[config.mk]
export PLATFORM = asap7
export DESIGN_NAME = uart_wb_master
export DESIGN_NICKNAME = d
export VERILOG_FILES = /design/src/rtl/uart_wb_master.sv
export SDC_FILE = /design/constraint.sdc
export NUM_CORES = 1
export LEC_CHECK = 0
export CORE_UTILIZATION = 55
export CORNER = TC
export DETAILED_ROUTE_END_ITERATION = 10
export DONT_BUFFER_PORTS = 1
export PLACE_DENSITY = 0.8
export SYNTH_ARGS = -nofsm -noshare
export SYNTH_HDL_FRONTEND = slang
export SYNTH_SLANG_ARGS = --single-unit
export TNS_END_PERCENT = 20
[constraint.sdc]
# times in ps, capacitances in fF
create_clock -name clock -period 367 [get_ports clock]
set_input_delay 73.4 -clock clock [delete_from_list [all_inputs] [get_ports clock]]
set_output_delay 73.4 -clock clock [all_outputs]
set_load 1 [all_outputs]
[src/rtl/uart_wb_master.sv]
// UART 8N1 host link to a Wishbone classic master: 'W'/'R' commands with big-endian
// address/data, one bus cycle per command, replies 'K', read data, 'E' or '?'.
module uart_wb_master #(
    parameter int CLK_FREQ   = 24000000,
    parameter int BAUD       = 115200,
    parameter int WB_TIMEOUT = 1024
) (
    input  logic        clock,
    input  logic        reset,
    input  logic        uart_rx,
    output logic        uart_tx,
    output logic [31:0] wbm_adr_o,
    output logic [31:0] wbm_dat_o,
    output logic [3:0]  wbm_sel_o,
    output logic        wbm_we_o,
    output logic        wbm_cyc_o,
    output logic        wbm_stb_o,
    input  logic [31:0] wbm_dat_i,
    input  logic        wbm_ack_i,
    input  logic        wbm_err_i,
    output logic        busy
);

    localparam int CPB  = CLK_FREQ / BAUD;
    localparam int HALF = CPB / 2;
    localparam int TW   = $clog2(WB_TIMEOUT + 1);

    typedef enum logic [1:0] {RX_IDLE, RX_START, RX_DATA, RX_STOP} rx_state_t;
    typedef enum logic [2:0] {P_CMD, P_ADDR, P_DATA, P_BUS, P_REPLY} p_state_t;

    logic       rx_s1, rx_s2, rx_prev;
    rx_state_t  rx_state;
    logic [15:0] rx_cnt;
    logic [2:0] rx_bit;
    logic [7:0] rx_sh, rx_byte;
    logic       rx_valid, rx_ferr;

    // NOTE: sequential state uses non-blocking assignments only, so every register
    // samples the pre-edge value of every other register regardless of statement order.
    always_ff @(posedge clock) begin
        if (reset) begin
            rx_s1    <= 1'b1;
            rx_s2    <= 1'b1;
            rx_prev  <= 1'b1;
            rx_state <= RX_IDLE;
            rx_cnt   <= '0;
            rx_bit   <= '0;
            rx_sh    <= '0;
            rx_byte  <= '0;
            rx_valid <= 1'b0;
            rx_ferr  <= 1'b0;
        end else begin
            rx_s1    <= uart_rx;
            rx_s2    <= rx_s1;
            rx_prev  <= rx_s2;
            rx_valid <= 1'b0;
            rx_ferr  <= 1'b0;
            case (rx_state)
                RX_IDLE: if (rx_prev && !rx_s2) begin
                    rx_state <= RX_START;
                    rx_cnt   <= '0;
                end
                RX_START: if (rx_cnt == 16'(HALF - 1)) begin
                    // a line already back high mid-start-bit was a glitch
                    rx_cnt   <= '0;
                    rx_bit   <= '0;
                    rx_state <= rx_s2 ? RX_IDLE : RX_DATA;
                end else rx_cnt <= rx_cnt + 16'd1;
                RX_DATA: if (rx_cnt == 16'(CPB - 1)) begin
                    rx_cnt <= '0;
                    rx_sh  <= {rx_s2, rx_sh[7:1]};
                    rx_bit <= rx_bit + 3'd1;
                    if (rx_bit == 3'd7) rx_state <= RX_STOP;
                end else rx_cnt <= rx_cnt + 16'd1;
                RX_STOP: if (rx_cnt == 16'(CPB - 1)) begin
                    rx_cnt   <= '0;
                    rx_state <= RX_IDLE;
                    if (rx_s2) begin
                        rx_valid <= 1'b1;
                        rx_byte  <= rx_sh;
                    end else rx_ferr <= 1'b1;
                end else rx_cnt <= rx_cnt + 16'd1;
                default: rx_state <= RX_IDLE;
            endcase
        end
    end

    p_state_t    state;
    logic        is_write;
    logic [1:0]  byte_cnt;
    logic [TW-1:0] tcnt;
    logic [31:0] reply_buf;
    logic [2:0]  reply_n;
    logic        tx_on;
    logic [8:0]  tx_sh;
    logic [3:0]  tx_bit;
    logic [15:0] tx_cnt;
    logic        tx_bit_end, tx_load;

    assign tx_bit_end = (tx_cnt == 16'(CPB - 1));
    // load the first reply byte, or the next one straight after a finished stop bit
    assign tx_load = (state == P_REPLY) &&
                     (!tx_on || (tx_bit_end && tx_bit == 4'd9 && reply_n != 3'd0));

    always_ff @(posedge clock) begin
        if (reset) begin
            state     <= P_CMD;
            is_write  <= 1'b0;
            byte_cnt  <= '0;
            tcnt      <= '0;
            reply_buf <= '0;
            reply_n   <= '0;
            tx_on     <= 1'b0;
            tx_sh     <= '1;
            tx_bit    <= '0;
            tx_cnt    <= '0;
            uart_tx   <= 1'b1;
            busy      <= 1'b0;
            wbm_adr_o <= '0;
            wbm_dat_o <= '0;
            wbm_sel_o <= '0;
            wbm_we_o  <= 1'b0;
            wbm_cyc_o <= 1'b0;
            wbm_stb_o <= 1'b0;
        end else begin
            case (state)
                P_CMD: if (rx_valid) begin
                    busy     <= 1'b1;
                    byte_cnt <= '0;
                    if (rx_byte == 8'h57 || rx_byte == 8'h52) begin
                        is_write <= (rx_byte == 8'h57);
                        state    <= P_ADDR;
                    end else begin
                        reply_buf <= {8'h3F, 24'h0};
                        reply_n   <= 3'd1;
                        tx_on     <= 1'b0;
                        state     <= P_REPLY;
                    end
                end
                P_ADDR, P_DATA: if (rx_ferr) begin
                    state <= P_CMD;
                    busy  <= 1'b0;
                end else if (rx_valid) begin
                    byte_cnt <= byte_cnt + 2'd1;
                    if (state == P_ADDR) wbm_adr_o <= {wbm_adr_o[23:0], rx_byte};
                    else                 wbm_dat_o <= {wbm_dat_o[23:0], rx_byte};
                    if (byte_cnt == 2'd3) begin
                        if (state == P_ADDR && is_write) state <= P_DATA;
                        else begin
                            state     <= P_BUS;
                            tcnt      <= '0;
                            wbm_cyc_o <= 1'b1;
                            wbm_stb_o <= 1'b1;
                            wbm_sel_o <= 4'hF;
                            wbm_we_o  <= is_write;
                        end
                    end
                end
                P_BUS: if (wbm_err_i || wbm_ack_i || tcnt == TW'(WB_TIMEOUT - 1)) begin
                    wbm_cyc_o <= 1'b0;
                    wbm_stb_o <= 1'b0;
                    wbm_sel_o <= 4'h0;
                    wbm_we_o  <= 1'b0;
                    tx_on     <= 1'b0;
                    state     <= P_REPLY;
                    reply_n   <= 3'd1;
                    if (wbm_err_i || !wbm_ack_i) reply_buf <= {8'h45, 24'h0};
                    else if (wbm_we_o)           reply_buf <= {8'h4B, 24'h0};
                    else begin
                        reply_buf <= wbm_dat_i;
                        reply_n   <= 3'd4;
                    end
                end else tcnt <= tcnt + TW'(1);
                P_REPLY: if (tx_load) begin
                    tx_on     <= 1'b1;
                    uart_tx   <= 1'b0;
                    tx_sh     <= {1'b1, reply_buf[31:24]};
                    reply_buf <= {reply_buf[23:0], 8'h00};
                    reply_n   <= reply_n - 3'd1;
                    tx_bit    <= '0;
                    tx_cnt    <= '0;
                end else if (tx_bit_end) begin
                    tx_cnt <= '0;
                    if (tx_bit == 4'd9) begin
                        tx_on <= 1'b0;
                        busy  <= 1'b0;
                        state <= P_CMD;
                    end else begin
                        uart_tx <= tx_sh[0];
                        tx_sh   <= {1'b1, tx_sh[8:1]};
                        tx_bit  <= tx_bit + 4'd1;
                    end
                end else tx_cnt <= tx_cnt + 16'd1;
                default: state <= P_CMD;
            endcase
        end
    end

endmodule

[Yosys cells after proc, flatten, opt, wreduce, memory -nomap -nowiden]
Cells that the tools add are included.
Word-level totals
  register bits after elaboration: 196
  input port bits: 37
  output and inout port bits: 73
Cells by class
  add/subtract/negate cells: 7
  equal/unequal tests: 39
  muxes and demuxes: 89
  bitwise logic cells: 4
  reduce and logical (&&, ||, !) cells: 40
Operator list (number)
  2-to-1 mux 32 bit: 6
  one-hot mux 32 bit (3 select lines): 1
  2-to-1 mux 16 bit: 5
  2-to-1 mux 11 bit: 5
  2-to-1 mux 3 bit: 17
  one-hot mux 16 bit (3 select lines): 1
  inequality test 2 bit, second input constant: 18
  adder 16 x 1 -> 16 bit, second input constant: 2
  == test 16 x 8 -> 1 bit, second input constant: 2
  2-to-1 mux 4 bit: 8
  2-to-1 mux 9 bit: 3
  AND reduction 6 bit: 4
  2-to-1 mux 1 bit: 23
  one-hot mux 11 bit (2 select lines): 1
  2-to-1 mux 2 bit: 9
  == test 16 x 7 -> 1 bit, second input constant: 1
  == test 8 x 7 -> 1 bit, second input constant: 2
  one-hot mux 3 bit (4 select lines): 1
  AND reduction 3 bit: 4
  AND reduction 4 bit: 3
  adder 11 x 1 -> 11 bit, second input constant: 1
  == test 11 x 10 -> 1 bit, second input constant: 1
  AND reduction 5 bit: 2
  inequality test 3 bit, second input constant: 3
  other kinds (31): 56

[Longest topological paths before layout]
Gate-level depths: netlist of the first run.
  depth in word-level cells: 7
  mapped depth: 9

[Worst setup path before layout of the first run]
OpenSTA, ideal clock, no wires.
  path kind: register to register
  from: reg rx_cnt[0]
  to: reg rx_byte[5]
  library setup time: 20.1 ps
  arrival: 304.8 ps
  path slack: 42.1 ps
  cell stages (with the launch flop): 9
  clock period less this slack: 324.9 ps
  path through: DFFHQNx1 OR4x1 OR2x2 OR5x1 OR4x1 BUFx6f BUFx12f NAND2x1 OA211x2
On the way
  cells in the longest elaborated chain, start to end: 2
Ends and longest elaborated chain
  start, declared: line 33  | logic [15:0] rx_cnt;
  start signal, assigned: line 68  | end else rx_cnt <= rx_cnt + 16'd1;
  start signal, assigned: line 74  | end else rx_cnt <= rx_cnt + 16'd1;
  start signal, assigned: line 82  | end else rx_cnt <= rx_cnt + 16'd1;
  == test 16 x 8 -> 1 bit: line 75  | RX_STOP: if (rx_cnt == 16'(CPB - 1)) begin
  AND reduction 3 bit (no source line)
  end signal, assigned: line 80  | rx_byte <= rx_sh;
  end, declared: line 35  | logic [7:0] rx_sh, rx_byte;
Every way passes these cells.
A chain may end at the register's enable or synchronous reset.

[Final worst setup path of the first run]
  from: reg state[1]
  to: reg tcnt[7]
On the way
  cells in the longest elaborated chain, start to end: 4
Ends and longest elaborated chain
  start, declared: line 88  | p_state_t state;
  start signal, assigned: line 107  | state <= P_CMD;
  start signal, assigned: line 132  | state <= P_ADDR;
  start signal, assigned: line 137  | state <= P_REPLY;
  == test 3 x 1 -> 1 bit or == test 3 x 2 -> 1 bit (tied branches): line 126, 148
  OR reduction 2 bit or logical AND 1 bit (tied branches): line 126, 148
  inequality test 2 bit (no source line) or nonzero test 2 bit (tied branches)
  AND reduction 6 bit (no source line)
  end signal, assigned: line 173  | end else tcnt <= tcnt + TW'(1);
  end, declared: line 91  | logic [TW-1:0] tcnt;
Several ways; a longest one is shown, not always the timed one.

==> out/results.ini, run 1 <==
[synthesis]
synth_fa_ha_area_share_pct=0
synth_xor_area_share_pct=1.70
synth_top_area_share_pct=42.3
synthMostInstantiatedCell=DFFHQNx1
seq_area_frac_synth_pct=42.3
yosys.area_share.simple_pct=23.3
ys_async_sr_fraction_pct=0
postSynthAreaPerCell_um2=0.127
synth_flop_cell=DFFHQNx1
ys_warn_count=1
syn_inst=1035
synth_compound_area_share_pct=23.1
syn-num-nets=1072
synth_seq_cells=191
yosysTopAreaCell=DFFHQNx1
synth_comb_area_leader=simple AND/OR/NAND/NOR gates
ys_types=34
synth.cell_area_um2=132
ys_top_cells_by_area=DFFHQNx1 (42%), OA211x2 (9.4%), NAND2x1 (8.2%)
synth_common_cells=DFFHQNx1 (191), INVx1 (150), NAND2x1 (123), OA211x2 (106), BUFx2 (61)

[placement]
pre_cts_slack_ps=24.8
dp_hpwl_um=1550
routabilityCongestion=0.573
placed_cells=1097
placed_area_um2=131
io_buffer_count=0

[drt]
drt.antenna.violating_nets=0
drc=0
drtIter0Drc=300
first_pass_iters=4
wl_um=2330
vias_per_cell=7.71
via_count=8755
drt-wirelength-per-cell_um=2.05

[sta]
finalCriticalPeriod_ps=349
fmax_mhz=2870
slew_headroom_pct=56.8
final_max_slew_viol_count=0
rsz0062_at_grt=no
final-hold-violation-count=0
min_period_over_period_pct=95.1
fin_ws_ps=18.1
worstMarginPinSlew_ps=138
fin_hold_ws_ps=3.93
setup-tns-final_ps=0
finalClockSkew_ps=9.18
setup_viol=0

[worst_setup_path]
end_kind=flop
r2r_slack_ps=18
slowest_stage=DFFHQNx1
worst_setup_path_start_kind=flop
worstPathArrival_ps=431
path_delay_family=compound AO/OA/AOI/OAI gates
path_max_fanout=9
r2r-end=tcnt[7]
rr_startpoint=state[1]
slowest_delay_ps=88
crit_chain=XNOR2x2 -> OR3x1 -> AND2x2 -> AOI211x1 -> BUFx3 -> AOI21x1 -> OA21x2
r2r.worst_path.cells=7
crit_type=flop to flop
required_ps=449
worst-path-buf-inv=1

[clocking]
insertion_delay_ps=90
cts_tree=done
clockBufferDepth=2
h-tree-depth=4
cts_sinks=191
cts_made_buffers=17
clk_pin_slew_worst_paths_ps=21
cts_resized=0
cts_root_buf=BUFx4

[floorplanning]
die_x_um=17.5
dieHeight_um=17.5
coreArea_um2=238
rows=57
ios=110
die_area_um2=305
start_util_pct=55.4

[grt]
grt_pass1_wl_um=3770
grt_usage_pct=9.27
grt_overflow_total=0
grt_pass1_vias=7727
grt_max_degree=65

[cells_and_area]
synthToLayoutAreaGrowth_pct=6.24
stdcell_area_um2=140
nFillCells=1156
layout.nets=1045
drive_above_1_share_pct=27.2
final_util_pct=58.9
final_cell_count_no_fill=1135
num_antenna_cells=0

[worst_hold_path]
hold_depth=2
hold_path_class=input port to flop
hold_start=reset
whs_endpoint=tcnt[6]

[power]
leakage_nw=131
p_per_area_nw_per_um2=12200
peakVddDrop_mv=4.92
power.total_mw=1.71

[status]
outcome=finished, final reports clean

[flow_run]
cap_violations=0

-- cell usage in the layout, fill, tap and decap left out, types with 3 or more instances in the layout --
cell,synthesis,final
AND2x2,30,30
AND3x1,45,45
AND4x1,21,21
AND5x1,3,3
AO21x1,41,41
AO21x2,4,4
AO221x1,4,4
AO32x1,29,29
AOI211x1,5,5
AOI21x1,15,15
BUFx10,0,16
BUFx2,61,6
BUFx3,9,20
BUFx6f,3,3
CKINVDCx12,0,3
CKINVDCx5p33,0,3
CKINVDCx8,0,3
DFFHQNx1,191,191
INVx1,150,149
NAND2x1,123,123
NOR2x1,30,30
NOR2x2,3,3
OA211x2,106,106
OA21x2,34,34
OA22x2,3,3
OAI21x1,24,24
OR2x2,19,19
OR3x1,33,33
OR4x1,17,17
OR5x1,10,10
XNOR2x2,6,6
XOR2x2,8,8
-- worst register-to-register path, delay by kind of cell (launching register included) --
kind,cells,stage delay [ps]
AOI/OAI and AO/OA,3,89
and+or+nand+nor,2,76
buffers and inverters,1,41
xor gates and xnor gates,1,49
DFF,1,88
-- what timing repair did --
item | CTS | global route
setup buffers | 0 | 0
hold endpoints to repair | 14 | 3
hold buffers | 3 | 3
-- cells by family after synthesis --
family	count (synthesis)
XOR/XNOR	14
flip-flops	191
AND/OR/NAND/NOR	336
AO/OA/AOI/OAI	269
buffers and inverters	225
-- per-layer routing --
| layer | wire [um] | vias to the layer above | part of all wire [%] | GRT usage (%) |
|---|---|---|---|---|
| M1 | - | 3484 | - | - |
| M2 | 884 | 4731 | 38 | 21.8 |
| M3 | 1120 | 478 | 48 | 18.0 |
| M4 | 271 | 62 | 12 | 3.63 |
| M5 | 49 | 0 | 2.1 | 1.92 |
| M6 | 0 | 0 | 0 | 0 |
| M7 | 0 | - | 0 | 0 |
-- state kept, by name (all words and copies together) (netlist names), 2 cells and up --
name	count
rx_byte	8
tx_bit	4
rx_sh	8
rx_state	2
wbm_dat_o	32
state	3
tx_sh	8
wbm_adr_o	32
rx_bit	3
reply_n	3
tcnt	11
tx_cnt	16
reply_buf	32
rx_cnt	16
byte_cnt	2
-- report_power, final --
part	total, mW	switching [mW]	internal [mW]
combinational	0.417	0.219	0.197
clock	0.556	0.314	0.241
sequential	0.735	0.0336	0.701
total	1.71	0.567	1.14
-- cell type report --
| class | count | area, um2 | area share [%] |
|---|---|---|---|
| clock inverters | 15 | 5.07 | 3.63 |
| clock buffers | 17 | 3.37 | 2.41 |
| flip-flops and latches | 191 | 55.7 | 39.8 |
| multi-input cells | 619 | 63.2 | 45.2 |
| well taps | 114 | 3.32 | 2.38 |
| inverters | 150 | 6.59 | 4.71 |
| repair buffers | 29 | 2.62 | 1.88 |
-- worst max path at each step --
stage / cells past startpoint / endpoint / start / slack [ps]
4_1_cts: 7 / tcnt[7] / state[1] / 20
3_3_place_gp: 7 / reply_n[0] / state[1] / 28
2_1_floorplan: 8 / rx_byte[5] / rx_cnt[0] / 42
6_report: 7 / tcnt[7] / state[1] / 18
5_1_grt: 7 / tcnt[7] / state[1] / 7
3_5_place_dp: 7 / tcnt[7] / state[1] / 25
No activity file was read; power rests on OpenSTA's default activity.
==> run 2, diff against run 1 <==
Clock period 367 ps to 390 ps, I/O delays scaled along.
==> out/results.ini, run 2 (synthesis gave the netlist of run 1 again) <==
[worst_hold_path]
hold_path_class=input port to flop
hold_start=reset
hold_depth=2  ; unchanged
whs_endpoint=rx_valid

[worst_setup_path]
r2r_slack_ps=41  ; +23 ps
worst_setup_path_start_kind=flop
r2r-end=reply_buf[1]
required_ps=470  ; +21 ps
r2r.worst_path.cells=7  ; unchanged
path_max_fanout=34  ; +25
worstPathArrival_ps=429  ; -2 ps
rr_startpoint=tx_cnt[0]
end_kind=flop
crit_type=flop to flop

[placement]
dp_hpwl_um=1540  ; -0.66%
placed_cells=1093  ; -0.36%
pre_cts_slack_ps=45.6  ; +20.8 ps
io_buffer_count=0  ; unchanged
routabilityCongestion=0.563  ; -1.6%

[drt]
first_pass_iters=4  ; unchanged
drc=0  ; unchanged
vias_per_cell=7.68  ; -0.40%
drt-wirelength-per-cell_um=2.03  ; -1.2%
wl_um=2290  ; -1.7%
top_layer_used=M5
drt.antenna.violating_nets=0  ; unchanged
wl_m3_um=1090  ; -2.5%
wl_m4_um=277  ; +2.2%
drtIter0Drc=256  ; -15%
wl_m2_um=858  ; -2.9%
via_count=8674  ; -0.93%

[flow_run]
cap_violations=0  ; unchanged

[cells_and_area]
num_antenna_cells=0  ; unchanged
mostFrequentLayoutCells=DFFHQNx1 (191), INVx1 (149), NAND2x1 (123)
drive_above_1_share_pct=26.8  ; -0.43 points
layout_commonest_cell=DFFHQNx1
final_cell_count_no_fill=1129  ; -0.53%
reg_top3=reply_buf: 32 flops, wbm_adr_o: 32 flops, wbm_dat_o: 32 flops
layout.nets=1039  ; -0.57%
synthToLayoutAreaGrowth_pct=5.09

[sta]
worstMarginPinSlew_ps=151  ; +12.7 ps
fin_ws_ps=40.9  ; +22.8 ps
setup-tns-final_ps=0  ; unchanged
final_max_slew_viol_count=0  ; unchanged
slew_headroom_pct=52.8  ; -4.0 points
finalClockSkew_ps=7.42  ; -1.77 ps
fin_hold_ws_ps=8.29  ; +4.35 ps
rsz0062_at_grt=no
fmax_mhz=2860  ; about the same
setup_viol=0  ; unchanged
finalCriticalPeriod_ps=349  ; +0.174 ps
final-hold-violation-count=0  ; unchanged
min_period_over_period_pct=89.5  ; -5.6 points

[floorplanning]
dieHeight_um=17.5  ; unchanged
die_x_um=17.5  ; unchanged
ios=110  ; unchanged
start_util_pct=55.4  ; unchanged
coreArea_um2=238  ; unchanged
die_area_um2=305  ; unchanged
rows=57  ; unchanged

[clocking]
cts_resized=0  ; unchanged
cts_made_buffers=17  ; unchanged
cts_tree=done
cts_hold_buf=3  ; unchanged
insertion_delay_ps=88  ; -2 ps
cts_root_buf=BUFx4
cts_setup_buffers=0  ; unchanged
clk_pin_slew_worst_paths_ps=20  ; about the same
cts_sinks=191  ; unchanged
clockBufferDepth=2  ; unchanged
h-tree-depth=4  ; unchanged

[grt]
grt_pass1_wl_um=3650  ; -3.1%
grt_overflow_total=0  ; unchanged
grt_max_degree=79  ; +22%
grt_pass1_vias=7749  ; +0.28%
grt_usage_pct=8.96  ; -0.31 points

[power]
power.total_mw=1.58  ; -7.6%
leakage_nw=130  ; -0.95%
peakVddDrop_mv=5.28  ; +7.3%
p_per_area_nw_per_um2=11400  ; -6.6%

[status]
outcome=finished, final reports clean

## run 2: cell types whose count changed in the layout (fill, tap and decap cells not counted), sizes merged
| cell | change |
|---|---|
| BUF | -6 |
| CKINVDC | -4 |
| INV | +4 |
## run 2: how the worst max path moves through the flow
| stage | start | end | slack (ps) | cells after the start |
|---|---|---|---|---|
| after global placement | state[1] | reply_buf[25] | 49 | 7 |
| after CTS | tx_cnt[0] | reply_buf[1] | 45 | 7 |
| after floorplan | rx_cnt[0] | rx_byte[5] | 65 | 8 |
| final | tx_cnt[0] | reply_buf[1] | 41 | 7 |
| after detailed placement | state[1] | reply_buf[27] | 46 | 7 |
| after global routing | state[1] | reply_buf[27] | 29 | 7 |
## run 2: worst max-delay path, cell delays in order, from the launching register on
cell and delay, ps:
DFFHQNx1 70, OR4x1 48, OR5x1 48, OA31x2 35, NAND2x2 31, NAND2x1 14, BUFx3 41, AO32x1 45
## run 2: where the power goes
group | leakage (nW) | internal [mW] | switching [mW]
sequential | 41.9 | 0.661 | 0.0312
combinational | 80.0 | 0.182 | 0.207
clock | 8.30 | 0.219 | 0.277
## run 2: layout make-up
cell class / count / area, um2
flip-flops and latches: 191 / 55.7
multi-input cells: 619 / 63.2
repair buffers: 23 / 2.19
clock inverters: 15 / 3.99
fillers: 1149 / 99.3
inverters: 150 / 6.59
well taps: 114 / 3.32
clock buffers: 17 / 3.37
## run 2: per-stage QoR
| step | utilization [%] | area [um2] |
|---|---|---|
| finish | 58.2 | 138 |
| global route | 58.2 | 138 |
| CTS | 58.2 | 138 |
| detailed placement | 55.0 | 131 |
| global placement | 55.0 | 131 |
| floorplan | - | 132 |
## run 2: metal layers
metal	vias up	global-route usage [%]
M5	0	2.15
M2	4636	20.1
M4	68	3.63
M3	498	18.0
M1	3472	-
M7	-	0
M6	0	0
==> run 3, diff against run 2 <==
Settings changed: CAP_MARGIN set to 40, RECOVER_POWER set to 100.
==> out/results.ini, run 3 (synthesis gave the netlist of run 1 again) <==
[status]
outcome=finished with violations
violations=max-slew violations

[floorplanning]
die_area_um2=305  ; unchanged
rows=57  ; unchanged
dieHeight_um=17.5  ; unchanged
ios=110  ; unchanged
start_util_pct=55.4  ; unchanged
die_x_um=17.5  ; unchanged
coreArea_um2=238  ; unchanged

[cells_and_area]
layout.nets=1039  ; unchanged
layout_commonest_cell=DFFHQNx1
drive_above_1_share_pct=26.6  ; -0.20 points
synthToLayoutAreaGrowth_pct=4.90
nFillCells=1152  ; +0.26%
final_util_pct=58.1  ; -0.10 points
final_cell_count_no_fill=1129  ; unchanged
num_antenna_cells=0  ; unchanged
reg_top3=reply_buf: 32 flops, wbm_adr_o: 32 flops, wbm_dat_o: 32 flops
mostFrequentLayoutCells=DFFHQNx1 (191), INVx1 (150), NAND2x1 (123)

[drt]
vias_per_cell=7.71  ; +0.40%
wl_m2_um=863  ; +0.58%
wl_um=2290  ; about the same
first_pass_iters=4  ; unchanged
wl_m4_um=273  ; -1.4%
drc=0  ; unchanged
via_count=8709  ; +0.40%
wl_m3_um=1100  ; about the same
drt.antenna.violating_nets=0  ; unchanged
drt-wirelength-per-cell_um=2.03  ; about the same
drtIter0Drc=254  ; -0.78%

[sta]
final_max_slew_viol_count=59  ; +59
slew_headroom_pct=-21.3  ; -74 points
min_period_over_period_pct=92.0  ; +2.5 points
fin_ws_ps=31.1  ; -9.85 ps
finalClockSkew_ps=7.47  ; +0.0546 ps
worstMarginPinSlew_ps=388  ; +237 ps
final-hold-violation-count=0  ; unchanged
setup-tns-final_ps=0  ; unchanged
finalCriticalPeriod_ps=359  ; +9.85 ps
setup_viol=0  ; unchanged
fmax_mhz=2790  ; -2.7%
rsz0062_at_grt=no

[placement]
io_buffer_count=0  ; unchanged
routabilityCongestion=0.563  ; unchanged
placed_cells=1093  ; unchanged
pre_cts_slack_ps=45.6  ; unchanged
dp_hpwl_um=1540  ; unchanged

[clocking]
clockBufferDepth=2  ; unchanged
cts_root_buf=BUFx4
clk_pin_slew_worst_paths_ps=20  ; about the same
cts_sinks=191  ; unchanged
cts_resized=0  ; unchanged
h-tree-depth=4  ; unchanged
insertion_delay_ps=88  ; about the same
cts_tree=done
cts_made_buffers=17  ; unchanged

[worst_hold_path]
hold_path_class=input port to flop

[grt]
grt_pass1_vias=7749  ; unchanged
grt_pass1_wl_um=3650  ; unchanged
grt_usage_pct=8.96  ; unchanged
grt_overflow_total=0  ; unchanged
grt_max_degree=79  ; unchanged

[worst_setup_path]
crit_type=flop to flop
worst_setup_path_start_kind=flop
end_kind=flop
required_ps=457  ; -13 ps
worstPathArrival_ps=426  ; -3 ps
path_max_fanout=14  ; -59%

[flow_run]
cap_violations=0  ; unchanged

[power]
leakage_nw=130  ; -0.47%
peakVddDrop_mv=5.28  ; about the same
p_per_area_nw_per_um2=11400  ; about the same
power.total_mw=1.58  ; about the same

## run 3: final timing paths
kind,slack (ps),endpoint,cells after the start,startpoint
hold / removal,8,rx_valid,2,reset
setup / recovery,31,tx_sh[7],6,state[1]
setup reg to reg,31,tx_sh[7],6,state[1]
hold reg to reg,47,rx_s2,1,rx_s1
## run 3: layer usage
layer | share of wire [%] | vias to the layer above | GRT usage, %
M5 | 2.5 | 0 | 2.15
M7 | 0 | - | 0
M3 | 48 | 499 | 18.0
M6 | 0 | 0 | 0
M4 | 12 | 70 | 3.63
M1 | - | 3472 | -
M2 | 38 | 4668 | 20.1
## run 3: final cells by class
cell class / count / area (um2) / area share (%)
multi-input cells: 619 / 63.2 / 45.7
flip-flops and latches: 191 / 55.7 / 40.3
inverters: 150 / 6.56 / 4.75
clock inverters: 15 / 3.99 / 2.89
clock buffers: 17 / 3.37 / 2.44
well taps: 114 / 3.32 / 2.41
repair buffers: 23 / 2.03 / 1.47
## run 3: stage by stage
stage / hold slack, ps / instance area, um2
after global placement: 47.5 / 131
after CTS: 1.61 / 138
after detailed placement: 46.6 / 131
final: 7.66 / 138
after global routing: 2.17 / 138
after floorplan: 45.7 / 132
## run 3: critical path, cell delays in order, from the launching register on
cell and delay, ps:
DFFHQNx1 88, NAND2x1 49, NOR2x1 31, BUFx2 49, OAI21x1 55, AO22x1 47
NAND2x1 13
## run 3: report_power, final
group	leakage (nW)	internal, mW	switching [mW]
clock network	8.30	0.219	0.277
registers	41.9	0.661	0.0312
logic	79.4	0.181	0.207
## run 3: repair_timing
| action | CTS | global route |
|---|---|---|
| setup buffers | 0 | 0 |
| hold buffers | 3 | 1 |
| endpoints found under the hold margin | 11 | 2 |
